[config.mk]
export PLATFORM = ihp-sg13g2
export DESIGN_NAME = alu_arbiter
export DESIGN_NICKNAME = d
export VERILOG_FILES = /design/src/rtl/alu_arbiter.sv
export SDC_FILE = /design/constraint.sdc
export NUM_CORES = 1
export LEC_CHECK = 0
export BUFFER_PORTS_ARGS = -buffer_cell sg13g2_buf_2
export CORE_MARGIN = 25
export CORE_UTILIZATION = 49
export DETAILED_ROUTE_END_ITERATION = 16
export PLACE_DENSITY = 0.91
export SYNTH_ARGS = -nofsm -noshare
export SYNTH_HDL_FRONTEND = slang
export SYNTH_SLANG_ARGS = --single-unit
[constraint.sdc]
create_clock -name clk -period 1.4 [get_ports clk]
set_clock_uncertainty 0.1 [all_clocks]
set_input_delay 0.07 -clock clk [delete_from_list [all_inputs] [get_ports clk]]
set_output_delay 0.07 -clock clk [all_outputs]
set_load 0.02 [all_outputs]
[src/rtl/alu_arbiter.sv]
// Two-port arbiter in front of a shared ALU. It grants one requester at a time,
// registers the operands, waits one cycle for the ALU, then presents the
// result to the consumer with a valid/ready handshake.
module alu_arbiter #(
    parameter bit RR_EN = 1'b1   // 1: round-robin between ports, 0: port 0 always wins
) (
    input  logic               clk,
    input  logic               rst_n,
    input  logic               req0_valid,
    output logic               req0_ready,
    input  logic [3:0]         req0_op,
    input  logic signed [31:0] req0_x,
    input  logic signed [31:0] req0_y,
    input  logic               req1_valid,
    output logic               req1_ready,
    input  logic [3:0]         req1_op,
    input  logic signed [31:0] req1_x,
    input  logic signed [31:0] req1_y,
    output logic [3:0]         alu_op,
    output logic [31:0]        alu_x,
    output logic [31:0]        alu_y,
    input  logic [31:0]        alu_result,
    input  logic               alu_flag,
    output logic               rsp_valid,
    input  logic               rsp_ready,
    output logic               rsp_id,
    output logic [31:0]        rsp_result,
    output logic               rsp_flag,
    output logic               busy
);

    typedef enum logic [1:0] {
        IDLE = 2'd0,
        EXEC = 2'd1,
        RESP = 2'd2
    } state_t;

    state_t      state_q, state_d;
    logic        prio_q, prio_d;
    logic [3:0]  op_q, op_d;
    logic [31:0] x_q, x_d;
    logic [31:0] y_q, y_d;
    logic        id_q, id_d;
    logic        rsp_valid_q, rsp_valid_d;
    logic        rsp_id_q, rsp_id_d;
    logic [31:0] rsp_result_q, rsp_result_d;
    logic        rsp_flag_q, rsp_flag_d;

    logic        can_accept;
    logic        gnt_id;
    logic        accept;

    // Grant selection: a lone valid port wins; on contention use prio (or port 0)
    always_comb begin
        can_accept = (state_q == IDLE) ||
                     ((state_q == RESP) && rsp_valid_q && rsp_ready);
        if (req0_valid && req1_valid) begin
            gnt_id = RR_EN ? prio_q : 1'b0;
        end else begin
            gnt_id = req1_valid;
        end
        // Readies are gated by rst_n so nothing is accepted while in reset
        req0_ready = rst_n && can_accept && req0_valid && !gnt_id;
        req1_ready = rst_n && can_accept && req1_valid &&  gnt_id;
        accept     = req0_ready || req1_ready;
    end

    // Next-state logic for the FSM and all datapath registers
    always_comb begin
        state_d      = state_q;
        prio_d       = prio_q;
        op_d         = op_q;
        x_d          = x_q;
        y_d          = y_q;
        id_d         = id_q;
        rsp_valid_d  = rsp_valid_q;
        rsp_id_d     = rsp_id_q;
        rsp_result_d = rsp_result_q;
        rsp_flag_d   = rsp_flag_q;

        case (state_q)
            IDLE: begin
                if (accept) begin
                    state_d = EXEC;
                end
            end
            EXEC: begin
                // The ALU has had one full cycle on the registered operands
                rsp_result_d = alu_result;
                rsp_flag_d   = alu_flag;
                rsp_id_d     = id_q;
                rsp_valid_d  = 1'b1;
                state_d      = RESP;
            end
            RESP: begin
                if (rsp_ready) begin
                    rsp_valid_d = 1'b0;
                    state_d     = accept ? EXEC : IDLE;
                end
            end
            default: begin
                state_d = IDLE;
            end
        endcase

        // Operand capture on any handshake; otherwise the registers hold
        if (accept) begin
            op_d   = gnt_id ? req1_op : req0_op;
            x_d    = gnt_id ? req1_x  : req0_x;
            y_d    = gnt_id ? req1_y  : req0_y;
            id_d   = gnt_id;
            prio_d = ~gnt_id;
        end
    end

    // State and datapath registers with synchronous active-low reset
    always_ff @(posedge clk) begin
        if (!rst_n) begin
            state_q      <= IDLE;
            prio_q       <= 1'b0;
            op_q         <= 4'b0000;
            x_q          <= 32'd0;
            y_q          <= 32'd0;
            id_q         <= 1'b0;
            rsp_valid_q  <= 1'b0;
            rsp_id_q     <= 1'b0;
            rsp_result_q <= 32'd0;
            rsp_flag_q   <= 1'b0;
        end else begin
            state_q      <= state_d;
            prio_q       <= prio_d;
            op_q         <= op_d;
            x_q          <= x_d;
            y_q          <= y_d;
            id_q         <= id_d;
            rsp_valid_q  <= rsp_valid_d;
            rsp_id_q     <= rsp_id_d;
            rsp_result_q <= rsp_result_d;
            rsp_flag_q   <= rsp_flag_d;
        end
    end

    assign alu_op     = op_q;
    assign alu_x      = x_q;
    assign alu_y      = y_q;
    assign rsp_valid  = rsp_valid_q;
    assign rsp_id     = rsp_id_q;
    assign rsp_result = rsp_result_q;
    assign rsp_flag   = rsp_flag_q;
    assign busy       = (state_q != IDLE);

endmodule
==> metrics.md, run 1 <==
| Metric | Value |
|---|---|
| Run status | `finished with violations` |
| Failing checks | `max-fanout violations` |
| CTS tree | `built` |
| Final setup viols | `0` |
| Top-Level Pins | `280` |
| Die Wd | `roughly 190 um` |
| Synth cell types | `22` |
| Total GRT Usage | `14.8%` |
| Die ar. | `37000 um2` |
| Mapped Area | `around 9900 um2` |
| Tap Count | `0` |
| Crit path time final | `~1.4 ns` |
| Yosys reg bits | `107` |
| Design area | `around 17000 um2` |
| RSZ-0062 raised after global routing | `true` |
| DRC errors left | `0` |
| Initial antenna violation count | `0` |
| Hold WC Path Type | `input pin to flop` |
| Total CTS buffers | `17` |
| Share of cells above drive strength 1 | `between 20% and 30%` |
| Startpoint Class | `input pin` |
| Dominant synthesized flop cell | `dfrbpq_1` |
| Data required time of the worst path | `1.46 ns` |
| Initial Util | `between 50% and 60%` |
| Number of max-fanout violations in the final report | `1` |
| Grt ovf | `0` |
| Layout Nets | `1363` |
| Power per Cell Area | `between 500 and 600 nW/um2` |
| CTS Buffer Depth | `2` |
| FF-to-FF path depth | `7` |
| Diode count | `0` |
| Worst setup EP type | `flop` |
| Slew HR | `slightly above 90%` |
| Via density | `between 6 and 7` |
| Pin count of the biggest net entering global routing | `17` |
| Slew Viols, Final | `0` |
| Synth top area cells | `dfrbpq_1 53%, o21ai_1 13%, a21oi_1 9.6%` |
| Hold path depth | `4` |
| Die height | `192 um` |
| CORE AREA | `between 15000 and 20000 um2` |
| P_leak | `about 380 nW` |
| First-pass GRT wire length | `~60000 um` |
| Worst-path clk slew | `0.03 ns` |
| Routed Wire Length | `about 42000 um` |
| Row count | `37` |
| Area grow syn2layout | `69.4%` |
| Dpl cell area | `between 10000 and 15000 um2` |
| Number of port buffers | `roughly 280` |
| Vias | `approximately 7300` |
| Final hold viol count | `0` |
| Syn avg cell area | `between 15 and 20 um2` |
| Critical path class | `input pin to flop` |
| Worst Path Arrival | `about 1.5 ns` |
| Max Clk Rate | `about 0.72 GHz` |
| Yosys top cell by area | `dfrbpq_1` |
| Period utilization | `roughly 100%` |
| Placer Congestion | `approximately 0.6` |
| Syn. warnings | `1` |
| Count leader, synth | `o21ai_1` |
| Pre-Repair DR Iteration Count | `5` |
| VDD IR-drop max | `~16 mV` |
| Sequential-to-total area share from yosys stat | `between 50% and 60%` |
| Clock Tree Root | `buf_8` |
| Vias in the first global route | `just under 7000` |
| Clk sink count | `107` |
| Max-capacitance violation count | `0` |
| Clock Latency Late Sink | `a little under 0.3 ns` |
| H-tree depth | `4` |
| Setup TNS | `0 ns` |
| Crit path max fanout | `8` |
| Tightest Pin Transition | `between 0.2 and 0.25 ns` |
| Synth cell count leaders | `141 x o21ai_1, 107 x dfrbpq_1, 105 x a21oi_1, 69 x nand3b_1, 38 x nand2_1` |
| Initial DRC Count | `~750` |
| HPWL after detailed placement | `24000 um` |
| Post-synthesis cell count | `between 500 and 600` |
| Synth top area share | `52.8%` |
| Power, Total | `0.00912 W` |
| Routed len/inst | `~35 um` |
| Routed Antenna Nets | `0` |
-- layout by cell type, fill, tap and decap left out --
cell / instances
buf_2: 301
dlygate4sd3_1: 170
o21ai_1: 141
dfrbpq_1: 107
tiehi: 107
a21oi_1: 102
buf_1: 74
nand3b_1: 69
nand2_1: 37
nand2b_1: 35
buf_16: 16
inv_1: 9
buf_4: 4
a21oi_2: 3
nor2_1: 3
buf_8: 3
and2_1: 2
or2_1: 1
nand2_2: 1
and4_1: 1
inv_4: 1
a221oi_1: 1
nor2b_2: 1
nor3_1: 1
a21o_1: 1
dlygate4sd2_1: 1
-- what timing repair did --
action | in CTS | in global routing
endpoints found under the setup margin | 2 | 50
setup buffers | 0 | 8
endpoints found under the hold margin | 106 | 0
pin swaps | 0 | 2
hold buffers | 171 | 0
resized for setup | 1 | 12
-- report_power, final --
| group | internal, W | total (W) | switching [W] |
|---|---|---|---|
| logic | 0.000841 | 0.00179 | 0.000954 |
| registers | 0.00453 | 0.00467 | 0.000139 |
| clock network | 0.00172 | 0.00265 | 0.000934 |
-- worst max-delay path, cell delays in order --
cell           delay (ns)
dlygate4sd3_1        0.36
buf_2                0.10
nand2_2              0.08
a221oi_1             0.21
buf_2                0.19
buf_1                0.11
buf_1                0.15
o21ai_1              0.10
a21oi_1              0.09
-- registers in the layout, indices dropped and copies added, names as in the netlist --
name	count
alu_op	4
alu_x	32
alu_y	32
id_q	1
prio_q	1
rsp_flag	1
rsp_id	1
rsp_result	32
rsp_valid	1
state_q	2
-- kinds of logic after synthesis --
| logic type | after synthesis | share of synthesized area, % |
|---|---|---|
| AOI/OAI and AO/OA | 248 | 22.7 |
| and+or+nand+nor | 151 | 15.6 |
| DFF | 107 | 52.8 |
| buffers and inverters | 66 | 8.80 |
| other | 1 | 0.0731 |
-- path summary, 6_finish.rpt --
kind	startpoint	endpoint	slack (ns)
worst max register to register	rsp_valid$_SDFFE_PN0P_	alu_y[31]$_SDFFE_PN0P_	0.03
worst min-delay path	req1_x[13]	alu_x[13]$_SDFFE_PN0P_	0.04
worst max-delay path	rsp_ready	alu_y[31]$_SDFFE_PN0P_	0.005
worst min register to register	id_q$_SDFFE_PN0P_	rsp_id$_SDFFE_PN0P_	0.20
-- through the flow --
step	utilization, %	worst slack [ns]	instances	hold slack (ns)
after floorplan	-	0.296	679	0.0748
after CTS	84.5	0.0246	1184	0.00147
final	85.0	0.00510	1192	0.0416
after detailed placement	66.5	0.0850	992	0.143
after global routing	85.0	-0.0368	1192	0.0131
after global placement	66.5	0.165	992	0.140
-- routing by layer --
layer   part of all wire, %  vias up  global-route usage [%]  wire length (um)
Metal3                   37      634                    19.0             15500
Metal1                    -     3227                       -                 -
Metal4                   14       14                    4.29              5720
Metal5                0.052        -                       0                22
Metal2                   49     3451                    38.6             20800
-- cell type report --
type / count / area, um2
clock buffers: 17 / 749
clock inverters: 5 / 27.2
fillers: 603 / 2980
inverters: 5 / 32.7
multi-input cells: 399 / 3830
flip-flops and latches: 107 / 5240
tie cells: 107 / 777
repair buffers: 552 / 6160
(Power assumes the default switching activity.)
==> run 2, diff against run 1 <==
==> constraint.sdc (replaced) <==
create_clock -name clk -period 1.4 [get_ports clk]
set_clock_uncertainty 0.1 [all_clocks]
set_input_delay 0.28 -clock clk [delete_from_list [all_inputs] [get_ports clk]]
set_output_delay 0.28 -clock clk [all_outputs]
set_load 0.02 [all_outputs]
==> run 2 against run 1 <==
The run still ends with max-fanout violations unresolved. Clock-buffer cell count unchanged. Non-clock buffer count down 167. Register-to-register slack better by 0.12 ns. Worst hold slack better by 0.018 ns. First-iteration DRC count down 58%. Cell count down 14%. Highest routed layer is now Metal4.
==> metrics.md, run 2 (synthesis gave the netlist of run 1 again) <==
| Metric | Value |
|---|---|
| Run status | `finished with violations` |
| Failing checks | `max-fanout violations` |
| Hold WC Path Type | `input pin to flop` |
| Crit path time final | `1.32 ns (-0.0745 ns)` |
| VDD IR-drop max | `10.1 mV (-37%)` |
| Cts hold-fix bufs | `0 (-100%)` |
| Via density | `5.40 (-12%)` |
| R2R setup slack | `0.15 ns (+0.12 ns)` |
| Total GRT Usage | `10.2% (-4.6 points)` |
| Startpoint Class | `flop` |
| Die height | `192 um (unchanged)` |
| DRC errors left | `0 (unchanged)` |
| Initial antenna violation count | `0 (unchanged)` |
| Number of max-fanout violations in the final report | `1 (unchanged)` |
| Critical path class | `flop to output pin` |
| Vias in the first global route | `5659 (-19%)` |
| Tap Count | `0 (unchanged)` |
| Placer Congestion | `0.599 (-0.61%)` |
| FF-to-FF path depth | `8 (+1)` |
| Top-Level Pins | `280 (unchanged)` |
| P_leak | `464 nW (+22%)` |
| Die Wd | `192 um (unchanged)` |
| Final setup viols | `0 (unchanged)` |
| Layout Nets | `1196 (-12%)` |
| Data required time of the worst path | `1.02 ns (-0.44 ns)` |
| Metal4 WL post-DR | `750 um (-87%)` |
| Initial Util | `50.2% (unchanged)` |
| Metal2 wire length | `15200 um (-27%)` |
| Worst setup EP type | `output pin` |
| Commonest non-fill, non-tap cells in the layout | `299 x buf_2, 141 x o21ai_1, 107 x tiehi, 106 x dfrbpq_1, 104 x a21oi_1` |
| Max Clk Rate | `0.757 GHz (+5.6%)` |
| Crit path max fanout | `7 (-1)` |
| Period utilization | `94.3% (-5.3 points)` |
| Worst Path Arrival | `0.94 ns (-0.51 ns)` |
| Total CTS buffers | `17 (unchanged)` |
| Vias | `5538 (-24%)` |
| Slew Viols, Final | `0 (unchanged)` |
| Routed Wire Length | `28800 um (-32%)` |
| Die ar. | `37000 um2 (unchanged)` |
| Initial DRC Count | `313 (-58%)` |
| Clock Tree Root | `buf_8` |
| Pin count of the biggest net entering global routing | `17 (unchanged)` |
| Final critical-path setup slack | `0.0796 ns (+0.0745 ns)` |
| H-tree depth | `4 (unchanged)` |
| Clk sink count | `107 (unchanged)` |
| CTS tree | `built` |
| Row count | `37 (unchanged)` |
| Clock Latency Late Sink | `0.29 ns (about the same)` |
| Tightest Pin Transition | `0.232 ns (+0.0241 ns)` |
| Final hold viol count | `0 (unchanged)` |
| CORE AREA | `19800 um2 (unchanged)` |
| Grt ovf | `0 (unchanged)` |
| HPWL after detailed placement | `23800 um (-1.1%)` |
| Worst-path clk slew | `0.03 ns (about the same)` |
| RSZ-0062 raised after global routing | `false` |
| Power, Total | `0.00867 W (-4.9%)` |
| Slew HR | `90.7% (-0.96 points)` |
| First-pass GRT wire length | `41800 um (-29%)` |
| Post-Place Worst Slack | `-0.0180 ns (-0.103 ns)` |
| Metal3 wire length | `12900 um (-17%)` |
| Pre-Repair DR Iteration Count | `4 (-1)` |
| Hold Slack | `0.0594 ns (+0.0178 ns)` |
| Routed len/inst | `28.1 um (-20%)` |
| CTS Buffer Depth | `2 (unchanged)` |
| Most common cell after layout, fill and taps aside | `buf_2` |
| Diode count | `0 (unchanged)` |
| Hold path depth | `3 (-1)` |
| Routed Antenna Nets | `0 (unchanged)` |
| Power per Cell Area | `611 nW/um2 (+13%)` |
| Number of port buffers | `279 (unchanged)` |
| Share of cells above drive strength 1 | `32.8% (+5.1 points)` |
| Max-capacitance violation count | `0 (unchanged)` |
| Area grow syn2layout | `42.9%` |
==> run 2: power by group <==
part           total (W)  internal [W]  switching, W
clock            0.00260       0.00172      0.000882
combinational    0.00142      0.000622      0.000799
sequential       0.00464       0.00453      0.000116
==> run 2: final cells by class <==
| type | count | area, um2 |
|---|---|---|
| clock buffers | 17 | 749 |
| multi-input cells | 399 | 3830 |
| fillers | 890 | 5610 |
| repair buffers | 385 | 3540 |
| tie cells | 107 | 777 |
| clock inverters | 5 | 27.2 |
| flip-flops and latches | 107 | 5240 |
| inverters | 5 | 32.7 |
==> run 2: stage by stage <==
stage                     setup TNS, ns  area, um2  instances  util, %
after global placement                0      13400        999     67.4
final                                 0      14200       1025     71.7
after global routing                  0      14200       1025     71.7
after floorplan                       0      10700        679        -
after detailed placement        -0.0678      13400        999     67.4
after CTS                             0      14200       1023     71.5
==> run 2: worst paths after layout <==
check                                        startpoint                          to
worst max-delay path            state_q[1]$_SDFFE_PN0P_                  req0_ready
worst min-delay path                      alu_result[3]  rsp_result[3]$_SDFFE_PN0P_
worst max register to register   rsp_valid$_SDFFE_PN0P_       alu_y[0]$_SDFFE_PN0P_
worst min register to register        id_q$_SDFFE_PN0P_         rsp_id$_SDFFE_PN0P_
==> run 2: what timing repair did <==
action                     4_1_cts  5_1_grt
resized for setup                5        2
setup endpoints to repair        2        3
pin swaps                        1        2
setup buffers                    2        3
==> run 2: metal layers <==
layer   up-vias  track usage (%)  share of wire, %
Metal5        -                0                 0
Metal4        0            0.268               2.6
Metal3      105             15.8                45
Metal2     2540             25.7                53
Metal1     2893                -                 -
==> run 2: critical path: stages (launching register included) <==
cell      delay [ns]
dfrbpq_1        0.24
a21oi_2         0.13
and4_1          0.19
buf_8           0.09
==> run 3, diff against run 2 <==
--- a/config.mk
+++ b/config.mk
@@ -7,9 +7,9 @@
 export LEC_CHECK = 0
 export BUFFER_PORTS_ARGS = -buffer_cell sg13g2_buf_2
 export CORE_MARGIN = 25
-export CORE_UTILIZATION = 49
+export CORE_UTILIZATION = 30
 export DETAILED_ROUTE_END_ITERATION = 16
-export PLACE_DENSITY = 0.91
+export PLACE_DENSITY = 0.63
 export SYNTH_ARGS = -nofsm -noshare
 export SYNTH_HDL_FRONTEND = slang
 export SYNTH_SLANG_ARGS = --single-unit
==> run 3 against run 2 <==
The run still ends with max-fanout violations unresolved. Sequential cell count unchanged. Largest cell class unchanged. Cell count increased by 0.49%. Critical endpoint unchanged. Total power grew 0.37%. Maximum frequency decreased by 1.6%. Clock-buffer cell count stayed put. Utilization shrank 27 points. Critical path depth up 1. Critical path type unchanged.
==> metrics.md, run 3 (synthesis gave the netlist of run 1 again) <==
| Metric | Value |
|---|---|
| Hold path depth | `3 (unchanged)` |
| P_leak | `1200 nW (+160%)` |
| Placer Congestion | `0.609 (+1.7%)` |
| Failing checks | `max-fanout violations` |
| Most common cell after layout, fill and taps aside | `buf_2` |
| Routed Antenna Nets | `0 (unchanged)` |
| CTS Buffer Depth | `2 (unchanged)` |
| Worst-path clk slew | `0.03 ns (about the same)` |
| Design area | `14300 um2 (+0.84%)` |
| Startpoint Class | `flop` |
| Commonest non-fill, non-tap cells in the layout | `295 x buf_2, 141 x o21ai_1, 107 x tiehi, 106 x dfrbpq_1, 104 x a21oi_1` |
| Area grow syn2layout | `44.1%` |
| Number of max-fanout violations in the final report | `1 (unchanged)` |
| Max-capacitance violation count | `0 (unchanged)` |
| Slew Viols, Final | `0 (unchanged)` |
| FF-to-FF path depth | `8 (unchanged)` |
| Share of cells above drive strength 1 | `32.8% (+0.035 points)` |
| Initial antenna violation count | `0 (unchanged)` |
| Setup TNS | `0 ns (unchanged)` |
| Sw Ratio | `20.6% (-0.092 points)` |
| Worst Path Arrival | `0.96 ns (+0.02 ns)` |
| Dpl cell area | `13400 um2 (+0.54%)` |
| Layout Cells excl Fill | `1030 (+0.49%)` |
| HPWL after detailed placement | `24800 um (+4.3%)` |
| VDD IR-drop max | `6.39 mV (-36%)` |
| Vias | `5401 (-2.5%)` |
| Hold path endpoint | `rsp_result[7]$_SDFFE_PN0P_` |
| Initial DRC Count | `265 (-15%)` |
| Slew HR | `92.2% (+1.4 points)` |
| Grt ovf | `0 (unchanged)` |
| Vias in the first global route | `5779 (+2.1%)` |
| Initial Util | `30.8% (-19 points)` |
| Clk pwr share | `29.9% (about the same)` |
| Max Clk Rate | `0.745 GHz (-1.6%)` |
| Final setup viols | `0 (unchanged)` |
| Clock Latency Late Sink | `0.30 ns (about the same)` |
| Flop pwr share | `53.3% (-0.3 points)` |
| Worst R2R Start | `rsp_valid$_SDFFE_PN0P_` |
| Critical path class | `flop to output pin` |
| Clk sink count | `107 (unchanged)` |
| Routed Wire Length | `29400 um (+2.2%)` |
| Crit path time final | `1.34 ns (+0.0218 ns)` |
| Row count | `47 (+27%)` |
| H-tree depth | `4 (unchanged)` |
| Hold WC Path Type | `input pin to flop` |
| Number of port buffers | `279 (unchanged)` |
| Die ar. | `53800 um2 (+45%)` |
| First-pass GRT wire length | `42500 um (+1.8%)` |
| RSZ-0062 raised after global routing | `true` |
| Die height | `232 um (+21%)` |
| NetSw | `0.00180 W (about the same)` |
| Run status | `finished with violations` |
| Total CTS buffers | `17 (unchanged)` |
| Data required time of the worst path | `1.02 ns (about the same)` |
| DP Cell Count | `999 (unchanged)` |
| Crit path max fanout | `4 (-3)` |
| Final hold viol count | `0 (unchanged)` |
| Power per Cell Area | `608 nW/um2 (-0.47%)` |
| Clock Tree Root | `buf_8` |
| Via density | `5.24 (-2.9%)` |
| Period utilization | `95.9% (+1.6 points)` |
| Pint | `0.00690 W (+0.47%)` |
| Layout Nets | `1201 (+0.42%)` |
| Pre-Repair DR Iteration Count | `4 (unchanged)` |
| DRC errors left | `0 (unchanged)` |
| Tightest Pin Transition | `0.196 ns (-0.0362 ns)` |
| CTS tree | `built` |
| Hold_sp | `alu_result[7]` |
| R2R setup slack | `0.13 ns (-0.02 ns)` |
| Combinational share of power | `16.7% (+0.3 points)` |
| Pin count of the biggest net entering global routing | `17 (unchanged)` |
| CORE AREA | `32200 um2 (+63%)` |
| R2R Path End | `alu_y[5]$_SDFFE_PN0P_` |
| Total GRT Usage | `7.11% (-3.1 points)` |
| Routed len/inst | `28.6 um (+1.7%)` |
| Die Wd | `232 um (+21%)` |
| Tap Count | `0 (unchanged)` |
| Top-Level Pins | `280 (unchanged)` |
| Worst setup EP type | `output pin` |
| Diode count | `0 (unchanged)` |
[run 3: changes by cell type in the layout (fill, tap and decap cells not counted), sizes merged]
| cell | before | now |
|---|---|---|
| buf | 402 | 407 |
[run 3: area by class of cell]
cell class / count / area [um2]
fillers: 2006 / 17900
repair buffers: 390 / 3660
inverters: 5 / 32.7
clock buffers: 17 / 749
flip-flops and latches: 107 / 5240
clock inverters: 5 / 27.2
tie cells: 107 / 777
multi-input cells: 399 / 3820
[run 3: metal layers]
layer / wire length (um) / up-vias / share of wire, % / track usage, %
Metal5: 0 / - / 0 / 0
Metal4: 615 / 0 / 2.1 / 0.136
Metal3: 14000 / 72 / 48 / 12.2
Metal2: 14800 / 2425 / 50 / 16.6
Metal1: - / 2904 / - / -
[run 3: through the flow]
stage | hold slack (ns) | setup slack, ns | utilization [%] | total power [W]
global route | 0.00976 | -0.0253 | 44.4 | 0.00905
global placement | 0.187 | -0.0404 | 41.6 | 0.00610
finish | 0.0421 | 0.0578 | 44.4 | 0.00870
CTS | 0.0153 | 0.0134 | 44.4 | 0.00880
floorplan | 0.171 | 0.154 | - | 0.00549
detailed placement | 0.192 | -0.222 | 41.7 | 0.00612
[run 3: timing repair]
action,4_1_cts,5_1_grt
setup buffers,9,1
pin swaps,3,1
gates resized for setup,5,5
hold buffers,0,0
setup endpoints to repair,10,35
[run 3: worst max-delay path by stage]
stage / start / to / slack [ns] / depth (start not counted)
detailed placement: rsp_ready / alu_y[9]$_SDFFE_PN0P_ / -0.22 / 9
global route: rsp_valid$_SDFFE_PN0P_ / req1_ready / -0.03 / 5
finish: rsp_valid$_SDFFE_PN0P_ / req0_ready / 0.06 / 4
CTS: rsp_valid$_SDFFE_PN0P_ / req0_ready / 0.01 / 4
global placement: rsp_ready / alu_y[21]$_SDFFE_PN0P_ / -0.04 / 8
floorplan: req0_valid / req1_ready / 0.15 / 7
[run 3: power by group through the flow]
stage | clock (W) | combinational (W) | sequential (W)
after floorplan | 0 | 0.000667 | 0.00482
after global placement | 0 | 0.00143 | 0.00467
after detailed placement | 0 | 0.00144 | 0.00468
after CTS | 0.00269 | 0.00147 | 0.00464
after global routing | 0.00279 | 0.00160 | 0.00466
final | 0.00260 | 0.00146 | 0.00464
[run 3: worst max-delay path: stages, from the launching register on]
cell,delay (ns)
dfrbpq_2,0.19
nand2_2,0.07
a21oi_2,0.10
and4_2,0.21
buf_8,0.09
